==> src/rtl/lfsr_seq_pkg.sv <==
// Shared types and constants for the LFSR sequence controller and its 4-bit core.
// Optional zero-seed rejection is built with LFSR_SEQ_ZERO_GUARD_EN.
package lfsr_seq_pkg;

   typedef enum logic [1:0] {
      StIdle = 2'd0,
      StLoad = 2'd1,
      StRun  = 2'd2,
      StDone = 2'd3
   } state_e;

   localparam int unsigned LfsrWidth     = 4;
   localparam int unsigned TapHi         = 3;
   localparam int unsigned TapLo         = 2;
   localparam int unsigned MaxLenDefault = 16;
   localparam int unsigned LenWidth      = 5;
   localparam int unsigned DataWidth     = 16;

   // Feedback and output bit share the same taps.
   function automatic logic lfsr_fb(input logic [LfsrWidth-1:0] s);
      return s[TapHi] ^ s[TapLo];
   endfunction

   function automatic logic [LfsrWidth-1:0] lfsr_next(input logic [LfsrWidth-1:0] s);
      return {s[LfsrWidth-2:0], lfsr_fb(s)};
   endfunction

endpackage

==> src/rtl/lfsr4_core.sv <==
// 4-bit Fibonacci LFSR with synchronous load and clock enable.
// Load takes priority over stepping; state holds when neither is asserted.
module lfsr4_core
   import lfsr_seq_pkg::*;
(
   input  logic                 clk,
   input  logic                 rst_n,
   input  logic                 en,
   input  logic                 load,
   input  logic [LfsrWidth-1:0] seed,
   output logic [LfsrWidth-1:0] state,
   output logic                 out_bit
);

   logic [LfsrWidth-1:0] state_q;
   logic [LfsrWidth-1:0] state_d;

   always_comb begin
      state_d = state_q;
      if (load) begin
         state_d = seed;
      end else if (en) begin
         state_d = lfsr_next(state_q);
      end
   end

   always_ff @(posedge clk or negedge rst_n) begin
      if (!rst_n) begin
         state_q <= '0;
      end else begin
         state_q <= state_d;
      end
   end

   assign state   = state_q;
   assign out_bit = lfsr_fb(state_q);

endmodule

==> src/rtl/lfsr_seq_ctrl.sv <==
// Command-driven LFSR bit collector: load a seed, shift out cmd_len bits, return them.
// Define LFSR_SEQ_ZERO_GUARD_EN to reject the all-zero (lock-up) seed.
module lfsr_seq_ctrl
   import lfsr_seq_pkg::*;
#(
   parameter int unsigned MAX_LEN = MaxLenDefault
) (
   input  logic                 clk,
   input  logic                 rst_n,
   input  logic                 cmd_valid,
   output logic                 cmd_ready,
   input  logic [LfsrWidth-1:0] cmd_seed,
   input  logic [LenWidth-1:0]  cmd_len,
   input  logic                 abort,
   output logic                 rsp_valid,
   input  logic                 rsp_ready,
   output logic [DataWidth-1:0] rsp_data,
   output logic                 rsp_err,
   output logic                 busy
);

   state_e state_q;
   state_e state_d;

   logic [LfsrWidth-1:0] seed_q;
   logic [LenWidth-1:0]  cnt_q;
   logic [DataWidth-1:0] collect_q;
   logic                 err_q;

   logic                 accept;
   logic                 len_bad;
   logic                 cmd_bad;
   logic                 core_en;
   logic                 core_load;
   logic [LfsrWidth-1:0] core_state;
   logic                 core_bit;

   assign len_bad = (cmd_len == '0) || (32'(cmd_len) > MAX_LEN);

`ifdef LFSR_SEQ_ZERO_GUARD_EN
   assign cmd_bad = len_bad || (cmd_seed == '0);
`else
   assign cmd_bad = len_bad;
`endif

   assign accept = cmd_valid && cmd_ready;

   // State register
   always_ff @(posedge clk or negedge rst_n) begin
      if (!rst_n) begin
         state_q <= StIdle;
      end else begin
         state_q <= state_d;
      end
   end

   // Next-state logic; abort wins over completion in LOAD and RUN.
   always_comb begin
      state_d = state_q;
      unique case (state_q)
         StIdle: begin
            if (cmd_valid) begin
               state_d = cmd_bad ? StDone : StLoad;
            end
         end
         StLoad: begin
            state_d = abort ? StIdle : StRun;
         end
         StRun: begin
            if (abort) begin
               state_d = StIdle;
            end else if (cnt_q == LenWidth'(1)) begin
               state_d = StDone;
            end
         end
         StDone: begin
            if (rsp_ready) begin
               state_d = StIdle;
            end
         end
         default: state_d = StIdle;
      endcase
   end

   // Output decode
   always_comb begin
      cmd_ready = 1'b0;
      busy      = 1'b1;
      rsp_valid = 1'b0;
      core_load = 1'b0;
      core_en   = 1'b0;
      unique case (state_q)
         StIdle: begin
            cmd_ready = 1'b1;
            busy      = 1'b0;
         end
         StLoad: core_load = 1'b1;
         StRun:  core_en   = 1'b1;
         StDone: rsp_valid = 1'b1;
         default: ;
      endcase
   end

   always_ff @(posedge clk or negedge rst_n) begin
      if (!rst_n) begin
         seed_q    <= '0;
         cnt_q     <= '0;
         collect_q <= '0;
         err_q     <= 1'b0;
      end else if (accept) begin
         seed_q    <= cmd_seed;
         cnt_q     <= cmd_len;
         collect_q <= '0;
         err_q     <= cmd_bad;
      end else if (core_en) begin
         collect_q <= {collect_q[DataWidth-2:0], core_bit};
         cnt_q     <= cnt_q - LenWidth'(1);
      end
   end

   assign rsp_data = collect_q;
   assign rsp_err  = err_q && rsp_valid;

   lfsr4_core u_core (
      .clk     (clk),
      .rst_n   (rst_n),
      .en      (core_en),
      .load    (core_load),
      .seed    (seed_q),
      .state   (core_state),
      .out_bit (core_bit)
   );

   // The core always holds the latched seed the cycle after LOAD.
   a_load_seed : assert property (@(posedge clk) disable iff (!rst_n)
      (state_q == StLoad) |=> (core_state == seed_q));

endmodule

==> config.mk <==
export PLATFORM = asap7
export DESIGN_NAME = lfsr_seq_ctrl
export DESIGN_NICKNAME = d
export VERILOG_FILES = /design/src/rtl/lfsr_seq_pkg.sv /design/src/rtl/lfsr4_core.sv /design/src/rtl/lfsr_seq_ctrl.sv
export SDC_FILE = /design/constraint.sdc
export NUM_CORES = 1
export LEC_CHECK = 0
export BUFFER_PORTS_ARGS = -buffer_cell BUFx2_ASAP7_75t_R
export CORE_ASPECT_RATIO = 0.8
export CORE_MARGIN = 1
export CORE_UTILIZATION = 30
export CORNER = TC
export CTS_CLUSTER_SIZE = 30
export DETAILED_ROUTE_END_ITERATION = 12
export HOLD_SLACK_MARGIN = 12.0
export PLACE_DENSITY = 0.51
export SYNTH_ARGS = -nofsm -noshare
export SYNTH_HDL_FRONTEND = slang
export SYNTH_HIERARCHICAL = 1
export SYNTH_MINIMUM_KEEP_SIZE = 0
export SYNTH_SLANG_ARGS = --single-unit
==> constraint.sdc <==
# times in ps, capacitances in fF
create_clock -name clk -period 358 [get_ports clk]
set_input_delay 35.8 -clock clk [delete_from_list [all_inputs] [get_ports clk]]
set_output_delay 35.8 -clock clk [all_outputs]
set_load 1 [all_outputs]
## Word level (Yosys, flattened, before mapping)

Cells that the tools add are included.

- Memories kept: 0
- Bits of input ports: 14
- Latch bits: 0
- Register bits: 32
- Memory bits (writable): 0
- Output and inout port bits: 20
- ROM bits: 0
- Logic and storage cells: 42

- Shift-type cells: 0
- $add $sub $neg: 1
- Bitwise operators: 1
- Reductions and logical operators: 8
- Equality and inequality tests: 7
- $mul: 0
- Mux-type cells: 18
- $lt $le $gt $ge: 1
- Divide/modulo/power cells: 0

Operator list:

| operator | count |
|---|---|
| 16-bit two-way mux | 2 |
| 2-bit two-way mux | 6 |
| 5-bit two-way mux | 2 |
| 4-bit two-way mux | 2 |
| 2-bit one-hot mux with 4 select lines | 1 |
| 5-bit by 1-bit == test with 1-bit output, second input constant | 1 |
| 5-bit > comparator, second input constant | 1 |
| 5-bit logical NOT | 1 |
| 1-bit two-way mux | 5 |
| 5-bit by 1-bit subtractor with 5-bit output, second input constant | 1 |
| 2-bit == test, second input constant | 2 |
| 2-bit inequality test, second input constant | 2 |
| 2-bit nonzero test | 2 |
| 3-bit inequality test, second input constant | 1 |
| 3-bit AND reduction | 1 |
| 2-bit by 1-bit == test with 1-bit output, second input constant | 1 |
| 1-bit logical AND | 2 |
| 2-bit logical NOT | 1 |
| 1-bit logical OR | 1 |
| 1-bit XOR | 1 |

## Longest topological paths before layout

Gate-level depths: netlist of run 1.

- Word-level depth: 5
- Gate-level depth with buffers: 9
- Gate-level depth less buffers: 6

## Hierarchy

The synthesis of run 1 kept the hierarchy.

By module, submodules not included:

| module | area an instance (um2) | cells each | times used | seq. area each (um2) |
|---|---|---|---|---|
| lfsr_seq_ctrl | 20.572 | 141 | 1 | 10.614 |
| lfsr4_core | 3.222 | 25 | 1 | 1.516 |

## Worst setup path before layout of run 1

OpenSTA, ideal clock, no wires.

- Path kind: register to register
- Start point: register state_q[1]
- End point: register u_core.state_q[0] (netlist: u_core/state[0])
- Library setup time: 8.5 ps
- Cell stages (with the launch flop): 10
- Required time: 349.5 ps
- Arrival: 250.6 ps
- Path buffers: 3
- Path slack: 98.9 ps
- Period minus slack after synthesis: 259.1 ps
- Cells stage by stage: DFFASRHQNx1 -> BUFx6f -> INVx4 -> NAND2x2 -> INVx3 -> BUFx3 -> BUFx2 -> INVx1 -> OR3x1 -> OA211x2

- Longest elaborated chain between the ends: 3
- Elaborated cells between the ends (all ways): 6
- Classes of those cells: eq/ne: 2; mux: 3; reduce/logical: 1

RTL lines:

| element | line | RTL |
|---|---|---|
| from (decl) | lfsr_seq_ctrl.sv:22 | `state_e state_q;` |
| from (signal assigned) | lfsr_seq_ctrl.sv:51 | `state_q <= StIdle;` |
| from (signal assigned) | lfsr_seq_ctrl.sv:53 | `state_q <= state_d;` |
| 2-bit == test | lfsr_seq_ctrl.sv:92 | `unique case (state_q)` |
| 1-bit two-way mux | lfsr_seq_ctrl.sv:92 |  |
| named net core_en | lfsr_seq_ctrl.sv:33 | `logic core_en;` |
| 2-bit nonzero test (no source line) | -- |  |
| to (signal assigned) | lfsr4_core.sv:31 | `state_q <= state_d;` |
| to (decl) | lfsr4_core.sv:15 | `logic [LfsrWidth-1:0] state_q;` |

The timed path passes the listed nets, and every way through them passes these cells.
A chain may end at the register's enable or synchronous reset.

## Worst setup path after layout of run 1

- Start point: register state_q[0]
- End point: output port busy

- Longest elaborated chain between the ends: 2

RTL lines:

| element | line | RTL |
|---|---|---|
| 2-bit logical NOT | lfsr_seq_ctrl.sv:92 |  |
| 1-bit two-way mux | lfsr_seq_ctrl.sv:92 |  |
| to (decl) | lfsr_seq_ctrl.sv:19 | `output logic busy` |

No other way between the ends.

==> results of run 1 <==
## final timing paths
path                        startpoint           end  slack (ps)  depth (start not counted)
max in group asynchronous        rst_n  rsp_data[14]         306                          2
hold / removal              cmd_len[4]      cnt_q[4]          19                          3
setup reg to reg            state_q[0]  rsp_data[13]          99                          4
setup / recovery            state_q[0]          busy          92                          3
min in group asynchronous        rst_n      cnt_q[4]          21                          2
hold reg to reg            rsp_data[2]   rsp_data[3]          67                          2
## power by group
| group | internal [mW] | total [mW] | switching [mW] |
|---|---|---|---|
| logic | 0.131 | 0.262 | 0.131 |
| clock network | 0.0284 | 0.0669 | 0.0385 |
| registers | 0.157 | 0.193 | 0.0358 |
## cell type report
type | instances | area share
Sequential cell | 32 | 0.410
Multi-Input combinational cell | 89 | 0.300
Timing Repair Buffer | 43 | 0.106
Tap cell | 58 | 0.0571
Inverter | 35 | 0.0542
Tie cell | 32 | 0.0473
Clock buffer | 6 | 0.0192
Clock inverter | 2 | 0.00542
## Yosys cell counts
cell type,number
BUFx3,1
AND4x1,2
DFFASRHQNx1,32
OA21x2,1
AO21x1,17
XNOR2x2,1
OR3x1,3
OAI21x1,2
AO221x1,1
NAND2x1,6
AND3x1,18
AND2x2,5
NOR2x1,3
AND2x4,1
XNOR2x1,1
XOR2x2,1
OR4x1,1
BUFx12f,1
INVx4,1
AO21x2,13
BUFx2,2
TIEHIx1,2
INVx1,33
AO32x1,4
BUFx6f,4
AO22x1,1
OA211x2,4
AND5x1,1
INVx3,1
AOI21x1,1
NAND2x2,2
## stage by stage
| stage | power (mW) | hold WS, ps | setup WS, ps | cell area (um^2) |
|---|---|---|---|---|
| 6_report | 0.523 | 18.6 | 91.6 | 29.6 |
| 4_1_cts | 0.526 | 12.3 | 91.5 | 29.5 |
| 3_5_place_dp | 0.456 | 63.4 | 103 | 28.2 |
| 2_1_floorplan | 0.429 | 14.6 | 98.9 | 25.1 |
| 5_1_grt | 0.546 | 14.8 | 82.2 | 29.6 |
| 3_3_place_gp | 0.457 | 63.2 | 105 | 28.2 |
## sequential cells by signal (all words and copies together), names as in the netlist
name	cells
cnt_q	5
seed_q	4
err_q	1
state_q	2
u_core/state	4
rsp_data	16
## routing by layer
layer  wire length, um  share of wire  up-vias  GRT usage
M7                   0              0        -          0
M6                   0              0        0          0
M5                  14          0.032        0     0.0155
M4                  42          0.096       26     0.0266
M3                 195           0.44       84     0.0848
M2                 186           0.42      928      0.116
M1                   -              -      651          -
## kinds of logic (layout without fill, tap and decap cells)
family / count (synthesis) / count (layout) / synth area share
AOI/OAI and AO/OA: 44 / 44 / 0.188
xor gates and xnor gates: 3 / 3 / 0.0208
buffers and inverters: 43 / 86 / 0.113
DFF: 32 / 32 / 0.510
other: 2 / 32 / 0.00368
and+or+nand+nor: 42 / 42 / 0.165
## what timing repair did
action,4_1_cts,5_1_grt
endpoints found under the hold margin,38,2
hold buffers,7,2
gates resized for setup,0,0
## worst max-delay path: cells and delay by family (launching register included)
family,cells,cell delay [ps]
DFF,1,102
buffers and inverters,2,33
and+or+nand+nor,1,43
==> out/results.ini, run 1 <==
[floorplan]
fp.dieH_um=9.97
start_util=0.308
die_w_um=12.0
rows=29
dieArea_um2=119
io_pins=34
core-area_um2=77.4

[final_layout]
final_core_util=0.383
drive_above_1_share=0.339
multiInputGateArea_um2=8.89
diodes=0
areaGrowthSynthToFinish_pct=24.4
nNetsFinal=252
final_common_cell=BUFx2
stdcell_count=297
final_cell_mix=47 x BUFx2, 33 x INVx1, 32 x DFFASRHQNx1, 32 x TIEHIx1, 18 x AND3x1
regArea_um2=12.1
num-fill-cells=419

[global_route]
grt_pass1_vias=1625
overflow=0
grt_max_degree=33
track_usage=0.0489
grt_pass1_wl_um=744

[clocking]
cts_max_path_buffers=2
insertion_delay_ps=53
cts.reportedPaths.clkPinSlew_ps=35
cts-htree-levels=2
postCtsSetupBuffers=0
cts_made_buffers=5
clkSinkCount=32
cts_tree=built
cts-root-buf=BUFx2

[sta]
tightest_slew_ps=144
period_minus_slack_ps=266
setup_viol=0
period_share=0.744
slew_viol_final=0
setup_tns_ps=0
hold_violations=0
slew_headroom=0.550
finalClockSkew_ps=5.66
rsz0062_at_grt=false
fmax_mhz=3750

[logic_synthesis]
synth_seq_cells=32
ys_warn_count=33
syn_area_um2=23.8
yosys.area.top_type=DFFASRHQNx1
synth.distinct_cells=31
synth-seq-area-share=0.510
synth_top_area_share=0.510
synthTopCellsByArea=DFFASRHQNx1 51%, AND3x1 6.6%, AO21x1 6.3%, INVx1 6.1%, AO21x2 5.6%
syn_inst=166
synth_area_per_cell_um2=0.143

[critical_path]
worstSetupPathType=flip-flop to primary output
cp-end-kind=primary output
start_kind=flip-flop
cp_slowest_stage_delay_ps=102
path_cells=AND2x4 > INVx1 > BUFx2
crit_required_ps=322
crit_fanout=10
cp_slowest_cell=DFFASRHQNx1
crit_arrival_ps=231

[detailed_routing]
vias_per_cell=5.69
via_count=1689
finalWirelength_um=439
drt_first_pass_iters=2
drt-initial-drc-count=53
wire_per_inst_um=1.48
drc_errors=0
ant_nets=0

[placement]
dp.cells=280
gp_congestion=0.511
hpwlAfterDp_um=308
io_buffers=33

[status]
status=completed

[power_and_ir_drop]
power_density_nw_per_um2=17700
irDropWorstVdd_uv=4870
power.leakage_nw=19.7

[worst_hold_path]
hold_class=primary input to flip-flop

[flow_run]
drv_cap=0

(Power assumes the default switching activity.)
==> run 2, diff against run 1 <==
Settings changed: ABC_AREA from default to 1, PLACE_DENSITY 0.51 to 0.53.
Clock period 358 ps to 240 ps, I/O delays scaled along.
==> out/results.ini, run 2 <==
[sta]
rsz0062_at_grt=true  ; was false
tightest_slew_ps=145  ; was 144 ps
period_share=0.979
holdWs_ps=20.4  ; was 18.6 ps
slew_viol_final=0  ; unchanged
finalClockSkew_ps=5.69  ; was 5.66 ps
fmax_mhz=4260
hold_violations=0  ; unchanged
setup_viol=0  ; unchanged
period_minus_slack_ps=235
slew_headroom=0.547  ; was 0.550

[logic_synthesis]
synthFlopType=DFFASRHQNx1  ; unchanged
synth_area_per_cell_um2=0.141  ; was 0.143 um^2
synth-seq-area-share=0.502  ; was 0.510
yosys.area.top_type=DFFASRHQNx1  ; unchanged
syn_inst=171  ; was 166
synth_seq_cells=32  ; unchanged
ys_warn_count=33  ; unchanged
syn_area_um2=24.2  ; was 23.8 um^2
synth_top_area_share=0.502  ; was 0.510
synthTopCellsByArea=DFFASRHQNx1 50%, AO32x1 7.7%, INVx1 6.7%, NOR2x1 5.1%, AO21x1 4.3%  ; was DFFASRHQNx1 51%, AND3x1 6.6%, AO21x1 6.3%, INVx1 6.1%, AO21x2 5.6%
synth.distinct_cells=22  ; was 31
yosysMostFrequentCell=INVx1  ; unchanged
async_flop_share=1.00  ; unchanged
synthTopCellsByCount=37 x INVx1, 32 x DFFASRHQNx1, 16 x AO32x1  ; was 33 x INVx1, 32 x DFFASRHQNx1, 18 x AND3x1

[floorplan]
start_util=0.309  ; was 0.308
rows=29  ; unchanged
core-area_um2=78.2  ; was 77.4 um^2
dieArea_um2=121  ; was 119 um^2
io_pins=34  ; unchanged
fp.dieH_um=10.0  ; was 9.97 um
die_w_um=12.0  ; about the same

[critical_path]
cp-end-kind=primary output  ; unchanged
path_cells=INVx1 > NAND2x2 > NOR2x1 > BUFx2  ; was AND2x4 > INVx1 > BUFx2
crit_fanout=4  ; was 10
worstSetupPathType=flip-flop to primary output  ; unchanged
r2r-end=u_core/state[3]  ; was rsp_data[13]
start_kind=flip-flop  ; unchanged
rr_worst_depth=6  ; was 4
crit_arrival_ps=211  ; was 231 ps
crit_required_ps=216  ; was 322 ps
cp_slowest_cell=DFFASRHQNx1  ; unchanged
r2r_start=state_q[1]  ; was state_q[0]
rrSetupSlack_ps=6  ; was 99 ps
cp_slowest_stage_delay_ps=69  ; was 102 ps

[detailed_routing]
drt-m2-wl_um=214  ; was 186 um
top_layer_used=M5  ; unchanged
via_count=1761  ; was 1,689
drt_first_pass_iters=2  ; unchanged
m3_length_um=191  ; was 195 um
drc_errors=0  ; unchanged
wl_m4_um=36  ; was 42 um
finalWirelength_um=453  ; was 439 um
ant_nets=0  ; unchanged
wire_per_inst_um=1.38  ; was 1.48 um
vias_per_cell=5.35  ; was 5.69
drt-initial-drc-count=36  ; was 53

[final_layout]
largest_reg_flops=16  ; unchanged
final_cell_mix=63 x BUFx2, 35 x INVx1, 32 x DFFASRHQNx1, 32 x TIEHIx1, 16 x AO32x1  ; was 47 x BUFx2, 33 x INVx1, 32 x DFFASRHQNx1, 32 x TIEHIx1, 18 x AND3x1
fin_area_um2=32.8  ; was 29.6 um^2
nNetsFinal=284  ; was 252
areaGrowthSynthToFinish_pct=35.7  ; was 24.4%
drive_above_1_share=0.373  ; was 0.339
final_common_cell=BUFx2  ; unchanged
diodes=0  ; unchanged

[placement]
hpwlAfterDp_um=324  ; was 308 um
gp_congestion=0.502  ; was 0.511
io_buffers=33  ; unchanged
postPlaceCellArea_um2=29.6  ; was 28.2 um^2

[clocking]
clkSinkCount=32  ; unchanged
cts_made_buffers=5  ; unchanged
cts-htree-levels=2  ; unchanged
cts.reportedPaths.clkPinSlew_ps=35  ; about the same
cts_max_path_buffers=2  ; unchanged
cts-root-buf=BUFx2  ; unchanged
insertion_delay_ps=52  ; was 53 ps
cts_tree=built  ; unchanged

[global_route]
track_usage=0.0488  ; was 0.0489
grt_pass1_wl_um=764  ; was 744 um
overflow=0  ; unchanged
grt_pass1_vias=1694  ; was 1,625
grt_max_degree=33  ; unchanged

[power_and_ir_drop]
power.leakage_nw=21.4  ; was 19.7 nW
pwr-share-clk=0.125  ; was 0.128
switching_share=0.426  ; was 0.393
irDropWorstVdd_uv=5120  ; was 4870 uV
combPwrFrac=0.564  ; was 0.502
intPower_uw=465  ; was 317 uW
switchingPower_uw=345  ; was 206 uW
p_seq_frac=0.311  ; was 0.370
power_density_nw_per_um2=24700  ; was 17,700 nW/um^2

[worst_hold_path]
min-delay-start=cmd_len[3]  ; was cmd_len[4]
hold_class=primary input to flip-flop  ; unchanged
holdPathEnd=cnt_q[3]  ; was cnt_q[4]
hold_depth=5  ; was 3

[status]
status=completed  ; unchanged

[flow_run]
drv_cap=0  ; unchanged

## run 2: changes by cell type after synthesis, sizes merged, moves of 7 or more
cell | previous run | this run
AND3 | 18 | 4
AO32 | 4 | 16
AO21 | 30 | 12
AOI21 | 1 | 8
NOR2 | 3 | 15
## run 2: power by group through the flow
stage	logic, mW	registers, mW	clock network [mW]
6_report	0.457	0.252	0.101
5_1_grt	0.485	0.255	0.108
3_3_place_gp	0.410	0.259	0
4_1_cts	0.452	0.252	0.103
2_1_floorplan	0.346	0.254	0
3_5_place_dp	0.409	0.259	0
## run 2: critical path, delay by kind of cell (launching register included)
family        cells  cell delay, ps
flops             1              69
buf+inv           2              48
simple gates      2              40
## run 2: layout make-up
class | instances | area (um^2)
tie cells | 32 | 1.40
inverters | 40 | 1.82
flip-flops and latches | 32 | 12.1
repair buffers | 69 | 5.25
well taps | 58 | 1.69
multi-input cells | 90 | 9.78
clock inverters | 2 | 0.160
clock buffers | 6 | 0.569
fillers | 415 | 45.4
## run 2: worst max path at each step
stage	start	to	slack, ps	cells past startpoint
detailed placement	state_q[0]	u_core/state[2]	8	6
floorplan	state_q[1]	u_core/state[0]	0.7	7
CTS	state_q[0]	cmd_ready	1	4
finish	state_q[0]	rsp_err	5	4
global placement	state_q[1]	seed_q[2]	8	5
global route	state_q[0]	rsp_err	-3	4
## run 2: layer usage
layer,vias to the layer above,global-route usage
M1,717,-
M2,969,0.119
M7,-,0
M6,0,0
M4,15,0.0228
M3,60,0.0847
M5,0,0.0134
## run 2: logic make-up after synthesis
family | after synthesis | synth area share
other cells | 2 | 0.00362
flops | 32 | 0.502
xor+xnor | 3 | 0.0199
compound gates | 44 | 0.204
buf+inv | 47 | 0.0995
simple gates | 43 | 0.171
## run 2: timing repair
action                     CTS  global route
hold endpoints to repair    44             0
setup endpoints to repair    3             7
hold buffers                26             0
gates resized for setup      2             1
setup buffers                3             2
## run 2: through the flow
| stage | TNS, ps | total power, mW | setup slack, ps | std cells | utilization |
|---|---|---|---|---|---|
| 6_report | 0 | 0.810 | 5.07 | 329 | 0.419 |
| 5_1_grt | -3.56 | 0.848 | -2.65 | 329 | 0.419 |
| 4_1_cts | 0 | 0.807 | 1.30 | 327 | 0.417 |
| 3_5_place_dp | 0 | 0.668 | 8.22 | 290 | 0.378 |
| 3_3_place_gp | 0 | 0.668 | 8.31 | 290 | 0.378 |
| 2_1_floorplan | 0 | 0.599 | 0.714 | 201 | - |
==> run 3, diff against run 2 <==
Settings changed: CTS_BUF_LIST from default to BUFx4_ASAP7_75t_R BUFx8_ASAP7_75t_R, SKIP_LAST_GASP from default to 1.
==> out/results.ini, run 3 (same netlist as run 2, synthesis figures left out) <==
[status]
status=completed  ; unchanged

[sta]
slew_viol_final=0  ; unchanged
setup_viol=0  ; unchanged
slew_headroom=0.517  ; was 0.547
finalClockSkew_ps=4.00  ; was 5.69 ps
period_share=0.981  ; was 0.979
tightest_slew_ps=154  ; was 145 ps
setup_tns_ps=0  ; unchanged
rsz0062_at_grt=true  ; unchanged
hold_violations=0  ; unchanged
period_minus_slack_ps=235  ; about the same
fmax_mhz=4250  ; was 4260 MHz

[critical_path]
cp_slowest_cell=DFFASRHQNx1  ; unchanged
crit_fanout=18  ; was 4
cp-end-kind=flip-flop  ; was primary output
cp_top_family=buffers and inverters  ; was flip-flops
worstPathBufferInverterCount=3  ; was 2
path_cells=BUFx3 > BUFx3 > BUFx4f > NOR2x2 > AND2x2 > AOI21x1 > NAND2x2  ; was INVx1 > NAND2x2 > NOR2x1 > BUFx2
rrSetupSlack_ps=5  ; was 6 ps
cp_slowest_stage_delay_ps=65  ; was 69 ps
rr_worst_depth=7  ; was 6
r2r_start=state_q[0]  ; was state_q[1]
worstSetupStartpoint=state_q[0]  ; unchanged
crit_required_ps=278  ; was 216 ps
crit_arrival_ps=273  ; was 211 ps
r2r-end=u_core/state[0]  ; was u_core/state[3]
start_kind=flip-flop  ; unchanged
cp.depth=7  ; was 4
worstSetupPathType=flip-flop to flip-flop  ; was flip-flop to primary output
endpoint=u_core/state[0]  ; was rsp_err
worst_path_most_repeated_cell=BUFx3

[detailed_routing]
finalWirelength_um=455  ; was 453 um
wire_per_inst_um=1.38  ; about the same
drt_first_pass_iters=3  ; was 2
drt-m2-wl_um=206  ; was 214 um
drt-initial-drc-count=24  ; was 36
ant_nets=0  ; unchanged
drc_errors=0  ; unchanged
vias_per_cell=5.46  ; was 5.35
wl_m4_um=35  ; was 36 um
via_count=1801  ; was 1,761
m3_length_um=201  ; was 191 um

[worst_hold_path]
hold_class=primary input to asynchronous set/reset pin  ; was primary input to flip-flop

[final_layout]
diodes=0  ; unchanged
final_common_cell=BUFx2  ; unchanged
multiInputGateArea_um2=9.78  ; unchanged
num-fill-cells=423  ; was 415
stdcell_count=330  ; was 329
regArea_um2=12.1  ; unchanged
largest_reg_flops=16  ; unchanged
final_cell_mix=59 x BUFx2, 35 x INVx1, 32 x DFFASRHQNx1, 32 x TIEHIx1, 16 x AO32x1  ; was 63 x BUFx2, 35 x INVx1, 32 x DFFASRHQNx1, 32 x TIEHIx1, 16 x AO32x1
drive_above_1_share=0.375  ; was 0.373
nNetsFinal=285  ; was 284
areaGrowthSynthToFinish_pct=35.9  ; was 35.7%

[clocking]
cts_made_buffers=5  ; unchanged
cts_max_path_buffers=2  ; unchanged
cts.reportedPaths.clkPinSlew_ps=23  ; was 35 ps
cts-htree-levels=2  ; unchanged
clkSinkCount=32  ; unchanged
cts-root-buf=BUFx4  ; was BUFx2
insertion_delay_ps=55  ; was 52 ps
cts_tree=built  ; unchanged

[floorplan]
die_w_um=12.0  ; unchanged
core-area_um2=78.2  ; unchanged
start_util=0.309  ; unchanged
fp.dieH_um=10.0  ; unchanged
dieArea_um2=121  ; unchanged
rows=29  ; unchanged
io_pins=34  ; unchanged

[global_route]
grt_pass1_wl_um=771  ; was 764 um
track_usage=0.0491  ; was 0.0488
grt_pass1_vias=1700  ; was 1,694
grt_max_degree=33  ; unchanged
overflow=0  ; unchanged

[power_and_ir_drop]
irDropWorstVdd_uv=4480  ; was 5120 uV
p_total_uw=813  ; was 810 uW
power.leakage_nw=21.4  ; about the same
power_density_nw_per_um2=24700  ; about the same

[flow_run]
drv_cap=0  ; unchanged

[placement]
gp_congestion=0.502  ; unchanged
io_buffers=33  ; unchanged
hpwlAfterDp_um=324  ; unchanged
dp.cells=290  ; unchanged

[run 3: power breakdown]
group	leakage, nW	internal (mW)	switching (mW)
sequential	5.03	0.215	0.0370
clock	0.827	0.0424	0.0591
combinational	15.6	0.209	0.250
total	21.4	0.466	0.346
[run 3: layer usage]
metal  part of all wire  track usage
M2                 0.45        0.118
M3                 0.44       0.0870
M4                0.077       0.0228
M5                0.024       0.0134
M6                    0            0
M7                    0            0
[run 3: repair_timing]
item	in CTS	in global routing
hold buffers	26	0
endpoints found under the setup margin	3	5
endpoints found under the hold margin	44	0
gates resized for setup	2	1
setup buffers	4	2
pin swaps	0	1
[run 3: cell type report]
type,count,share of cell area
clock buffer,5,0.0155
clock inverter,3,0.00666
inverter,40,0.0555
multi-input combinational,90,0.298
sequential,32,0.369
tap,58,0.0515
tie,32,0.0426
timing repair buffer,70,0.161
[run 3: worst min path at each step]
| stage | startpoint | endpoint | slack [ps] | cells past startpoint |
|---|---|---|---|---|
| floorplan | rst_n | cnt_q[0] | 3 | 0 |
| global placement | cmd_seed[0] | seed_q[0] | 49 | 2 |
| detailed placement | cmd_seed[0] | seed_q[0] | 49 | 2 |
| CTS | cmd_seed[0] | seed_q[0] | 20 | 4 |
| global route | cmd_seed[1] | seed_q[1] | 19 | 4 |
| finish | rst_n | rsp_data[15] | 19 | 3 |
[run 3: worst reg2reg max path, stage delays in order (launching register included)]
cell and delay (ps):
DFFASRHQNx1 65, BUFx3 27, BUFx3 20, BUFx4f 27, NOR2x2 28, AND2x2 26, AOI21x1 12, NAND2x2 14
[run 3: stage by stage]
stage	setup WS (ps)	util	hold slack [ps]	cell area (um^2)
3_3_place_gp	8.31	0.378	48.5	29.6
4_1_cts	0.579	0.417	19.9	32.6
6_report	4.60	0.420	18.8	32.8
2_1_floorplan	0.714	-	2.84	25.7
5_1_grt	-1.70	0.420	19.0	32.8
3_5_place_dp	8.22	0.378	48.7	29.6
